--- config.mk ---
export PLATFORM = ihp-sg13g2
export DESIGN_NAME = input_debounce_filter
export DESIGN_NICKNAME = d
export VERILOG_FILES = /design/src/rtl/input_debounce_filter.sv
export SDC_FILE = /design/constraint.sdc
export NUM_CORES = 1
export LEC_CHECK = 0
export BUFFER_PORTS_ARGS = -buffer_cell sg13g2_buf_2
export CORE_ASPECT_RATIO = 1.2
export CORE_UTILIZATION = 55
export CTS_CLUSTER_SIZE = 4
export DETAILED_ROUTE_END_ITERATION = 16
export GPL_ROUTABILITY_DRIVEN = 1
export PLACE_DENSITY = 0.72
export SYNTH_ARGS = -nofsm -noshare
export SYNTH_HDL_FRONTEND = slang
export SYNTH_SLANG_ARGS = --single-unit
--- constraint.sdc ---
create_clock -name iClk -period 2.2 [get_ports iClk]
set_input_delay 0.44 -clock iClk [delete_from_list [all_inputs] [get_ports iClk]]
set_output_delay 0.44 -clock iClk [all_outputs]
set_load 0.1 [all_outputs]
--- src/rtl/input_debounce_filter.sv ---
// input_debounce_filter: synchronizes a raw board input and rejects
// pulses shorter than a programmable number of timebase ticks.
module input_debounce_filter #(
    parameter int unsigned SYNC_STAGES  = 2,
    parameter logic        RST_VALUE    = 1'b1,
    parameter int unsigned GLITCH_CNT_W = 8
) (
    input  logic                    iClk,
    input  logic                    iRst_n,
    input  logic                    iTick,
    input  logic                    iEnable,
    input  logic [15:0]             iDebounce_time,
    input  logic                    iClear_glitch,
    input  logic                    input_sig,
    output logic                    output_sig,
    output logic                    output_busy,
    output logic [GLITCH_CNT_W-1:0] output_glitch_cnt
);

    typedef enum logic {
        ST_STABLE  = 1'b0,
        ST_QUALIFY = 1'b1
    } state_t;

    logic [SYNC_STAGES-1:0]  r_sync;
    state_t                  r_state;
    state_t                  w_state_nxt;
    logic [15:0]             r_cnt;
    logic [15:0]             w_cnt_nxt;
    logic                    r_out;
    logic                    w_out_nxt;
    logic                    w_glitch;
    logic [GLITCH_CNT_W-1:0] r_glitch_cnt;
    logic                    w_s_sync;
    logic                    w_bypass;
    logic [16:0]             w_cnt_inc;
    logic                    w_thresh;

    assign w_s_sync  = r_sync[SYNC_STAGES-1];
    assign w_bypass  = !iEnable || (iDebounce_time == 16'd0);
    assign w_cnt_inc = {1'b0, r_cnt} + 17'd1;
    assign w_thresh  = w_cnt_inc >= {1'b0, iDebounce_time};

    // Metastability chain; only the last stage feeds the filter.
    always_ff @(posedge iClk or negedge iRst_n) begin
        if (!iRst_n) begin
            r_sync <= {SYNC_STAGES{RST_VALUE}};
        end else begin
            r_sync <= {r_sync[SYNC_STAGES-2:0], input_sig};
        end
    end

    // State, tick counter and debounced level registers.
    always_ff @(posedge iClk or negedge iRst_n) begin
        if (!iRst_n) begin
            r_state <= ST_STABLE;
            r_cnt   <= 16'd0;
            r_out   <= RST_VALUE;
        end else begin
            r_state <= w_state_nxt;
            r_cnt   <= w_cnt_nxt;
            r_out   <= w_out_nxt;
        end
    end

    // Next-state: bypass overrides, a return to the old level beats a tick.
    always_comb begin
        w_state_nxt = r_state;
        w_cnt_nxt   = r_cnt;
        w_out_nxt   = r_out;
        w_glitch    = 1'b0;
        if (w_bypass) begin
            w_state_nxt = ST_STABLE;
            w_cnt_nxt   = 16'd0;
            w_out_nxt   = w_s_sync;
        end else begin
            unique case (r_state)
                ST_STABLE: begin
                    if (w_s_sync != r_out) begin
                        w_state_nxt = ST_QUALIFY;
                        w_cnt_nxt   = 16'd0;
                    end
                end
                ST_QUALIFY: begin
                    if (w_s_sync == r_out) begin
                        w_state_nxt = ST_STABLE;
                        w_glitch    = 1'b1;
                    end else if (iTick) begin
                        if (w_thresh) begin
                            w_out_nxt   = w_s_sync;
                            w_state_nxt = ST_STABLE;
                        end else begin
                            w_cnt_nxt = w_cnt_inc[15:0];
                        end
                    end
                end
                default: w_state_nxt = ST_STABLE;
            endcase
        end
    end

    // Saturating count of rejected pulses; clear has priority.
    always_ff @(posedge iClk or negedge iRst_n) begin
        if (!iRst_n) begin
            r_glitch_cnt <= '0;
        end else if (iClear_glitch) begin
            r_glitch_cnt <= '0;
        end else if (w_glitch && !(&r_glitch_cnt)) begin
            r_glitch_cnt <= r_glitch_cnt + GLITCH_CNT_W'(1);
        end
    end

    assign output_sig        = r_out;
    assign output_busy       = (r_state == ST_QUALIFY);
    assign output_glitch_cnt = r_glitch_cnt;

endmodule

==> reports/results.ini, run 1 <==
[clock_network]
htree_levels=2
cts_root_buffer=buf_4
cts_tree=done
cts.clk_slew.worst_paths_ns=0.05
ctsHoldBuffers=0
clk_latency_ns=0.20
cts_made_buffers=5
clock_sinks=28
clockBufferDepth=2

[route]
routedLengthmetal2_um=4930
routed_wl_um=8950
wl_per_cell_um=22.6
drc=0
dr.pass1.iters=5
route.metal3.wl_um=3340
wl_metal4_um=688
ant_nets=0
top_layer=Metal4
avgViaCountPerCell=6.59
vias=2611
first_iter_violations=159

[finish]
diodes=0
syn2layout_area_growth_pct=12.9
fin_cells=396
final_area_um2=4880
layout-drive-gt1-share_pct=12.6
fin_nets=420

[setup_path]
path_common_cell=o21ai_1
crit_path_end_kind=register
cp_data_arrival_time_ns=2.12
critPathKind=reg2reg
slowest_delay_ns=0.22
slowest_stage=dfrbpq_2
cp.required_ns=2.28
crit_buf_inv=4
worstPathCellList=nand4_1 > buf_2 > nor3_2 > mux2_1 > a221oi_1 > o21ai_1 > a221oi_1 > o21ai_1 > buf_8 > buf_8 > buf_1 > a22oi_1 > o21ai_1
path_max_fanout=8
cp_top_family=compound AO/OA/AOI/OAI gates
critPathLaunchType=register

[floorplanning]
io_pins=32
tapCellCount=0
die_h_um=132
die-area_um2=15300
coreArea_um2=7580
die_w_um=116
initial_utilization_pct=57.0
rows=25

[place]
placedCellCount=389
place_congestion=0.475
dpl_cell_area_um2=4770
io_buffers=31
dp_hpwl_um=7350

[logic_synthesis]
yosysTopAreaCellShare_pct=31.8
synthTopCellsByCount=nand2_1, nor2_1, o21ai_1
synth.area.top_cells=dfrbpq_1, o21ai_1, nand2_1
syn_avg_cell_area_um2=13.0
yosysSeqAreaShare_pct=31.8
netlist_area_um2=4320
syn_nets=354
ys_ff_latch=28
yosys_warnings=1
synth_top_cell_by_area=dfrbpq_1
synth_cell_types=31
yosysMostFrequentCell=nand2_1
synthFlopType=dfrbpq_1
syn-instance-count=332

[timing]
fin_crit_ns=2.04
drv_slew=0
timing.setup.tns_ns=0
worstMarginPinSlew_ns=0.290
finalSetupViolCount=0
drv_fanout=0
post-route-period-util_pct=92.7
max_freq_mhz=490
grt_setup_unrepaired=no
clock_skew_ns=0.00348
max-slew-margin-rel_pct=88.4
hold_viol=0

[power_and_ir_drop]
combPwrFrac_pct=11.7
p_sw_w=0.000187
p_seq_share_pct=69.7
pwr-share-clk_pct=18.6
p_int_w=0.000816
swShare_pct=18.7
ir_worst_vdd_mv=2.84
p_total_w=0.00100
p_leak_nw=182
powerDensity_nw_per_um2=206

[global_routing]
grt_pass1_wl_um=14500
grt_overflow=0
grt_max_degree=9
antenna_found_initial=0
grt_usage_pct=8.19
first_global_vias=2463

[min_path]
hold_path_class=reg2reg

[run_status]
status=complete, no violations

[flow_run]
cap_violations=0

==> final cells by class <==
type | count | area [um^2]
fill | 435 | 2700
multi-input combinational | 256 | 2600
sequential | 28 | 1380
timing repair buffer | 82 | 691
inverter | 25 | 136
clock buffer | 5 | 72.6
==> state kept, by name, indices dropped and copies added (netlist names) <==
name	count
output_busy	1
output_glitch_cnt	8
output_sig	1
r_sync	2
r_cnt	16
==> layout by cell type (no fill, tap or decap), types with 2 or more instances in the layout <==
| master | Yosys | routed |
|---|---|---|
| or2_1 | 4 | 4 |
| inv_1 | 25 | 25 |
| dfrbpq_1 | 28 | 25 |
| a221oi_1 | 9 | 9 |
| nor4_2 | 2 | 3 |
| buf_8 | 1 | 2 |
| nor2b_1 | 10 | 10 |
| a22oi_1 | 17 | 17 |
| buf_2 | 2 | 35 |
| a21oi_1 | 10 | 10 |
| and3_1 | 6 | 6 |
| nand3_1 | 12 | 12 |
| nor4_1 | 15 | 14 |
| or4_1 | 2 | 2 |
| mux2_1 | 5 | 5 |
| xor2_1 | 6 | 6 |
| o21ai_1 | 31 | 31 |
| dfrbpq_2 | 0 | 3 |
| xnor2_1 | 8 | 8 |
| and4_1 | 10 | 10 |
| and2_1 | 3 | 3 |
| nand4_1 | 12 | 12 |
| nor3_1 | 18 | 18 |
| nand2_1 | 33 | 33 |
| nor2_1 | 32 | 32 |
| buf_4 | 5 | 5 |
| buf_1 | 15 | 45 |
| nand2b_1 | 6 | 6 |
| a21o_1 | 2 | 2 |
==> metal layers <==
metal | vias up | global-route usage [%]
Metal1 | 1344 | -
Metal2 | 1143 | 24.0
Metal3 | 124 | 10.6
Metal4 | 0 | 0
Metal5 | - | 0
==> power groups by stage <==
stage	Sequential [W]	Combinational (W)	Clock (W)
2_1_floorplan	0.000720	0.0000555	0
3_3_place_gp	0.000709	0.000115	0
3_5_place_dp	0.000709	0.000117	0
4_1_cts	0.000699	0.000117	0.000192
5_1_grt	0.000699	0.000128	0.000208
6_report	0.000700	0.000118	0.000186
==> timing repair <==
action / 4_1_cts / 5_1_grt
endpoints found under the setup margin: 0 / 17
endpoints found under the hold margin: 0 / 0
gates resized for setup: 0 / 6
setup buffers: 0 / 2
==> metrics by stage <==
| step | hold slack (ns) | setup slack, ns | utilization (%) |
|---|---|---|---|
| final | 0.202 | 0.160 | 64.4 |
| after detailed placement | 0.192 | 0.0462 | 62.9 |
| after global placement | 0.187 | 0.122 | 62.9 |
| after floorplan | 0.184 | 0.279 | - |
| after global routing | 0.207 | 0.00302 | 64.4 |
| after CTS | 0.206 | 0.0314 | 63.9 |
==> final timing paths <==
path,from,end,slack [ns],cells past startpoint
setup / recovery,r_cnt[7],r_cnt[10],0.16,13
hold / removal,r_sync[0],r_sync[1],0.20,0
setup reg to reg,r_cnt[7],r_cnt[10],0.16,13
hold reg to reg,r_sync[0],r_sync[1],0.20,0
max in group asynchronous,iRst_n,r_cnt[10],1.27,3
min in group asynchronous,iRst_n,r_cnt[3],0.46,1
==> logic make-up after synthesis <==
family                 share of synthesized area [%]
buffers and inverters                           8.32
multiplexers                                    2.10
AND/OR/NAND/NOR                                 36.6
flip-flops                                      31.8
AO/OA/AOI/OAI                                   16.5
XOR/XNOR                                        4.71
Power figures use the tool's default switching activity.
==> run 2, diff against run 1 <==
Settings changed: CORE_UTILIZATION 55 to 34, PLACE_DENSITY 0.72 to 0.47.
==> reports/results.ini, run 2 (synthesis gave the netlist of run 1 again) <==
[run_status]
status=complete, no violations

[setup_path]
crit_buf_inv=3
regToRegStartpoint=r_cnt[4]
worstPathCellList=buf_1 > and4_1 > nand3_1 > mux2_1 > a221oi_1 > and4_1 > o21ai_1 > o21ai_1 > buf_4 > buf_1 > and4_1 > o21ai_1
critPathLaunchType=register
critPathKind=reg2reg
slowest_stage=dfrbpq_1
slowest_delay_ns=0.20
crit_path_end_kind=register
cp_data_arrival_time_ns=2.11
startpoint=r_cnt[4]
path_max_fanout=8
cp_top_family=simple AND/OR/NAND/NOR gates
cp.required_ns=2.28

[flow_run]
cap_violations=0

[min_path]
hold_path_class=reg2reg
min_from=r_sync[0]

[floorplanning]
coreArea_um2=12400
rows=32
die-area_um2=21800
die_w_um=138
io_pins=32
tapCellCount=0
initial_utilization_pct=34.9
die_h_um=158

[place]
dpl_cell_area_um2=4720
place_ws_ns=0.101
io_buffers=31
place_congestion=0.463
dp_hpwl_um=7930

[finish]
regMostFlops=r_cnt
layout_common_cells=buf_1, buf_2, nand2_1
diodes=0
syn2layout_area_growth_pct=12.4
final_common_cell=buf_1
layout-drive-gt1-share_pct=12.4
largest_reg_flops=16
fin_nets=420
final_area_um2=4860

[route]
routed_wl_um=9800
vias=2504
wl_per_cell_um=24.8
dr.pass1.iters=4
ant_nets=0
drc=0
avgViaCountPerCell=6.32
first_iter_violations=123

[clock_network]
cts_root_buffer=buf_4
ctsHoldBuffers=0
clock_sinks=28
cts_made_buffers=5
htree_levels=2
clockBufferDepth=2
cts.clk_slew.worst_paths_ns=0.05
cts_tree=done
clk_latency_ns=0.20

[power_and_ir_drop]
ir_worst_vdd_mv=2.02
p_leak_nw=474
powerDensity_nw_per_um2=208

[timing]
max_freq_mhz=492
hold_viol=0
drv_fanout=0
grt_setup_unrepaired=no
post-route-period-util_pct=92.3
worstMarginPinSlew_ns=0.335
timing.setup.tns_ns=0
drv_slew=0
setup_ws_ns=0.169
timing.hold.ws_ns=0.197
finalSetupViolCount=0
clock_skew_ns=0.00291
max-slew-margin-rel_pct=86.7
fin_crit_ns=2.03

[global_routing]
antenna_found_initial=0
grt_usage_pct=6.02
grt_max_degree=9
grt_pass1_wl_um=15400
grt_overflow=0
first_global_vias=2455

==> run 2: layer usage <==
| metal | GRT usage, % | vias up | wire length (um) |
|---|---|---|---|
| Metal1 | - | 1349 | - |
| Metal2 | 16.5 | 1117 | 5680 |
| Metal3 | 8.60 | 38 | 3910 |
| Metal4 | 0 | 0 | 214 |
| Metal5 | 0 | - | 0 |
==> run 2: timing repair <==
action,4_1_cts,5_1_grt
gates resized for setup,0,2
setup buffers,0,5
endpoints found under the setup margin,0,1
==> run 2: area by class of cell <==
cell class | count | area, um^2
clock buffer | 5 | 72.6
fill | 852 | 7510
multi-input combinational | 256 | 2610
timing repair buffer | 82 | 670
inverter | 25 | 136
sequential | 28 | 1370
==> run 2: final timing paths <==
check	end	slack, ns	depth (start not counted)
setup / recovery	r_cnt[12]	0.17	12
hold / removal	r_sync[1]	0.20	0
setup reg to reg	r_cnt[12]	0.17	12
hold reg to reg	r_sync[1]	0.20	0
max in group asynchronous	r_cnt[13]	1.27	3
min in group asynchronous	r_sync[1]	0.46	1
==> run 2: through the flow <==
step | total power (W) | utilization (%) | instances
4_1_cts | 0.00102 | 38.8 | 391
3_5_place_dp | 0.000828 | 38.2 | 386
3_3_place_gp | 0.000829 | 38.2 | 386
5_1_grt | 0.00104 | 39.3 | 396
2_1_floorplan | 0.000776 | - | 332
6_report | 0.00101 | 39.3 | 396
==> run 2: report_power, final <==
| group | switching [W] | total [W] | internal [W] |
|---|---|---|---|
| logic | 0.0000813 | 0.000117 | 0.0000359 |
| clock network | 0.000108 | 0.000192 | 0.0000843 |
| registers | 0.00000563 | 0.000700 | 0.000694 |
| total | 0.000195 | 0.00101 | 0.000814 |
==> run 3, diff against run 2 <==
Settings changed: CORE_MARGIN from default to 25, REMOVE_ABC_BUFFERS from default to 1.
==> reports/results.ini, run 3 (synthesis gave the netlist of run 1 again) <==
[timing]
setup_ws_ns=0.162
max_freq_mhz=491
max-slew-margin-rel_pct=87.5
drv_fanout=0
drv_slew=0
clock_skew_ns=0.00366
finalSetupViolCount=0
grt_setup_unrepaired=no
hold_viol=0
worstMarginPinSlew_ns=0.312
post-route-period-util_pct=92.6
fin_crit_ns=2.04

[setup_path]
crit_path_end_kind=register
r2r_end=r_cnt[12]
cp.required_ns=2.28
startpoint=r_cnt[7]
path_max_fanout=8
setup.worst_path.end=r_cnt[12]
reg2reg_depth=12
regToRegStartpoint=r_cnt[7]
critPathKind=reg2reg
reg2reg_slack_ns=0.16
cp_data_arrival_time_ns=2.12
critPathLaunchType=register

[finish]
regMostFlops=r_cnt
final_common_cell=buf_1
layout-drive-gt1-share_pct=11.8
largest_reg_flops=16
diodes=0
layout_common_cells=buf_1, nand2_1, nor2_1
syn2layout_area_growth_pct=11.8
fin_nets=413

[route]
routed_wl_um=9960
first_iter_violations=226
vias=2527
dr.pass1.iters=4
avgViaCountPerCell=6.50
drc=0
wl_per_cell_um=25.6
ant_nets=0

[global_routing]
grt_pass1_wl_um=16000
grt_usage_pct=5.11
antenna_found_initial=0
grt_overflow=0
first_global_vias=2494
grt_max_degree=9

[clock_network]
clock_sinks=28
cts_made_buffers=5
clockBufferDepth=2
htree_levels=2
cts.clk_slew.worst_paths_ns=0.05
cts_root_buffer=buf_4
ctsHoldBuffers=0
clk_latency_ns=0.20
cts_tree=done

[power_and_ir_drop]
p_total_w=0.00101
powerDensity_nw_per_um2=209
p_leak_nw=483
ir_worst_vdd_mv=1.62

[min_path]
hold_path_class=reg2reg
min_from=r_sync[0]

[place]
dp_hpwl_um=8050
io_buffers=31
place_ws_ns=0.115
place_congestion=0.479

[flow_run]
cap_violations=0

[floorplanning]
rows=32
coreArea_um2=12400
initial_utilization_pct=34.9
tapCellCount=0
die-area_um2=26500
die_w_um=153
io_pins=32
die_h_um=173

[run_status]
status=complete, no violations

-- run 3: metal layers --
metal | vias up | wire, um | global-route usage [%] | share of wire (%)
Metal1 | 1332 | - | - | -
Metal2 | 1143 | 5810 | 13.9 | 58
Metal3 | 50 | 3970 | 7.27 | 40
Metal4 | 2 | 170 | 0 | 1.7
Metal5 | - | 7 | 0 | 0.070
-- run 3: area by class of cell --
| type | instances | area, um^2 |
|---|---|---|
| inverter | 25 | 136 |
| fill | 820 | 7540 |
| clock buffer | 5 | 72.6 |
| timing repair buffer | 75 | 662 |
| sequential | 28 | 1370 |
| multi-input combinational | 256 | 2590 |
-- run 3: repair_timing --
item                                    in CTS  in global routing
gates resized for setup                      0                  0
endpoints found under the setup margin       0                  3
setup buffers                                0                  0
-- run 3: worst min path at each step --
stage,endpoint,cells past startpoint
floorplan,r_sync[1],0
global placement,r_sync[1],0
CTS,r_sync[1],0
finish,r_sync[1],0
detailed placement,r_sync[1],0
global route,r_sync[1],0
-- run 3: worst max-delay path, cell delays in order, from the launching register on --
cell      delay (ns)
dfrbpq_1        0.25
nand4_1         0.13
buf_1           0.15
nor4_2          0.19
xor2_1          0.13
a221oi_1        0.19
and4_1          0.20
o21ai_1         0.05
o21ai_1         0.12
buf_4           0.15
buf_4           0.12
and4_1          0.16
o21ai_1         0.06
-- run 3: power breakdown --
| part | internal (W) | switching [W] | total, W |
|---|---|---|---|
| Clock | 0.0000843 | 0.000108 | 0.000193 |
| Sequential | 0.000694 | 0.00000576 | 0.000700 |
| Combinational | 0.0000359 | 0.0000800 | 0.000116 |
| Total | 0.000814 | 0.000194 | 0.00101 |
-- run 3: per-stage QoR --
| stage | area (um^2) | TNS [ns] | utilization (%) | instances | hold slack (ns) |
|---|---|---|---|---|---|
| after detailed placement | 4760 | 0 | 38.5 | 384 | 0.186 |
| after global placement | 4760 | 0 | 38.5 | 384 | 0.185 |
| after CTS | 4830 | 0 | 39.1 | 389 | 0.200 |
| after global routing | 4830 | 0 | 39.1 | 389 | 0.211 |
| after floorplan | 4100 | -9.09 | - | 309 | 0.184 |
| final | 4830 | 0 | 39.1 | 389 | 0.199 |
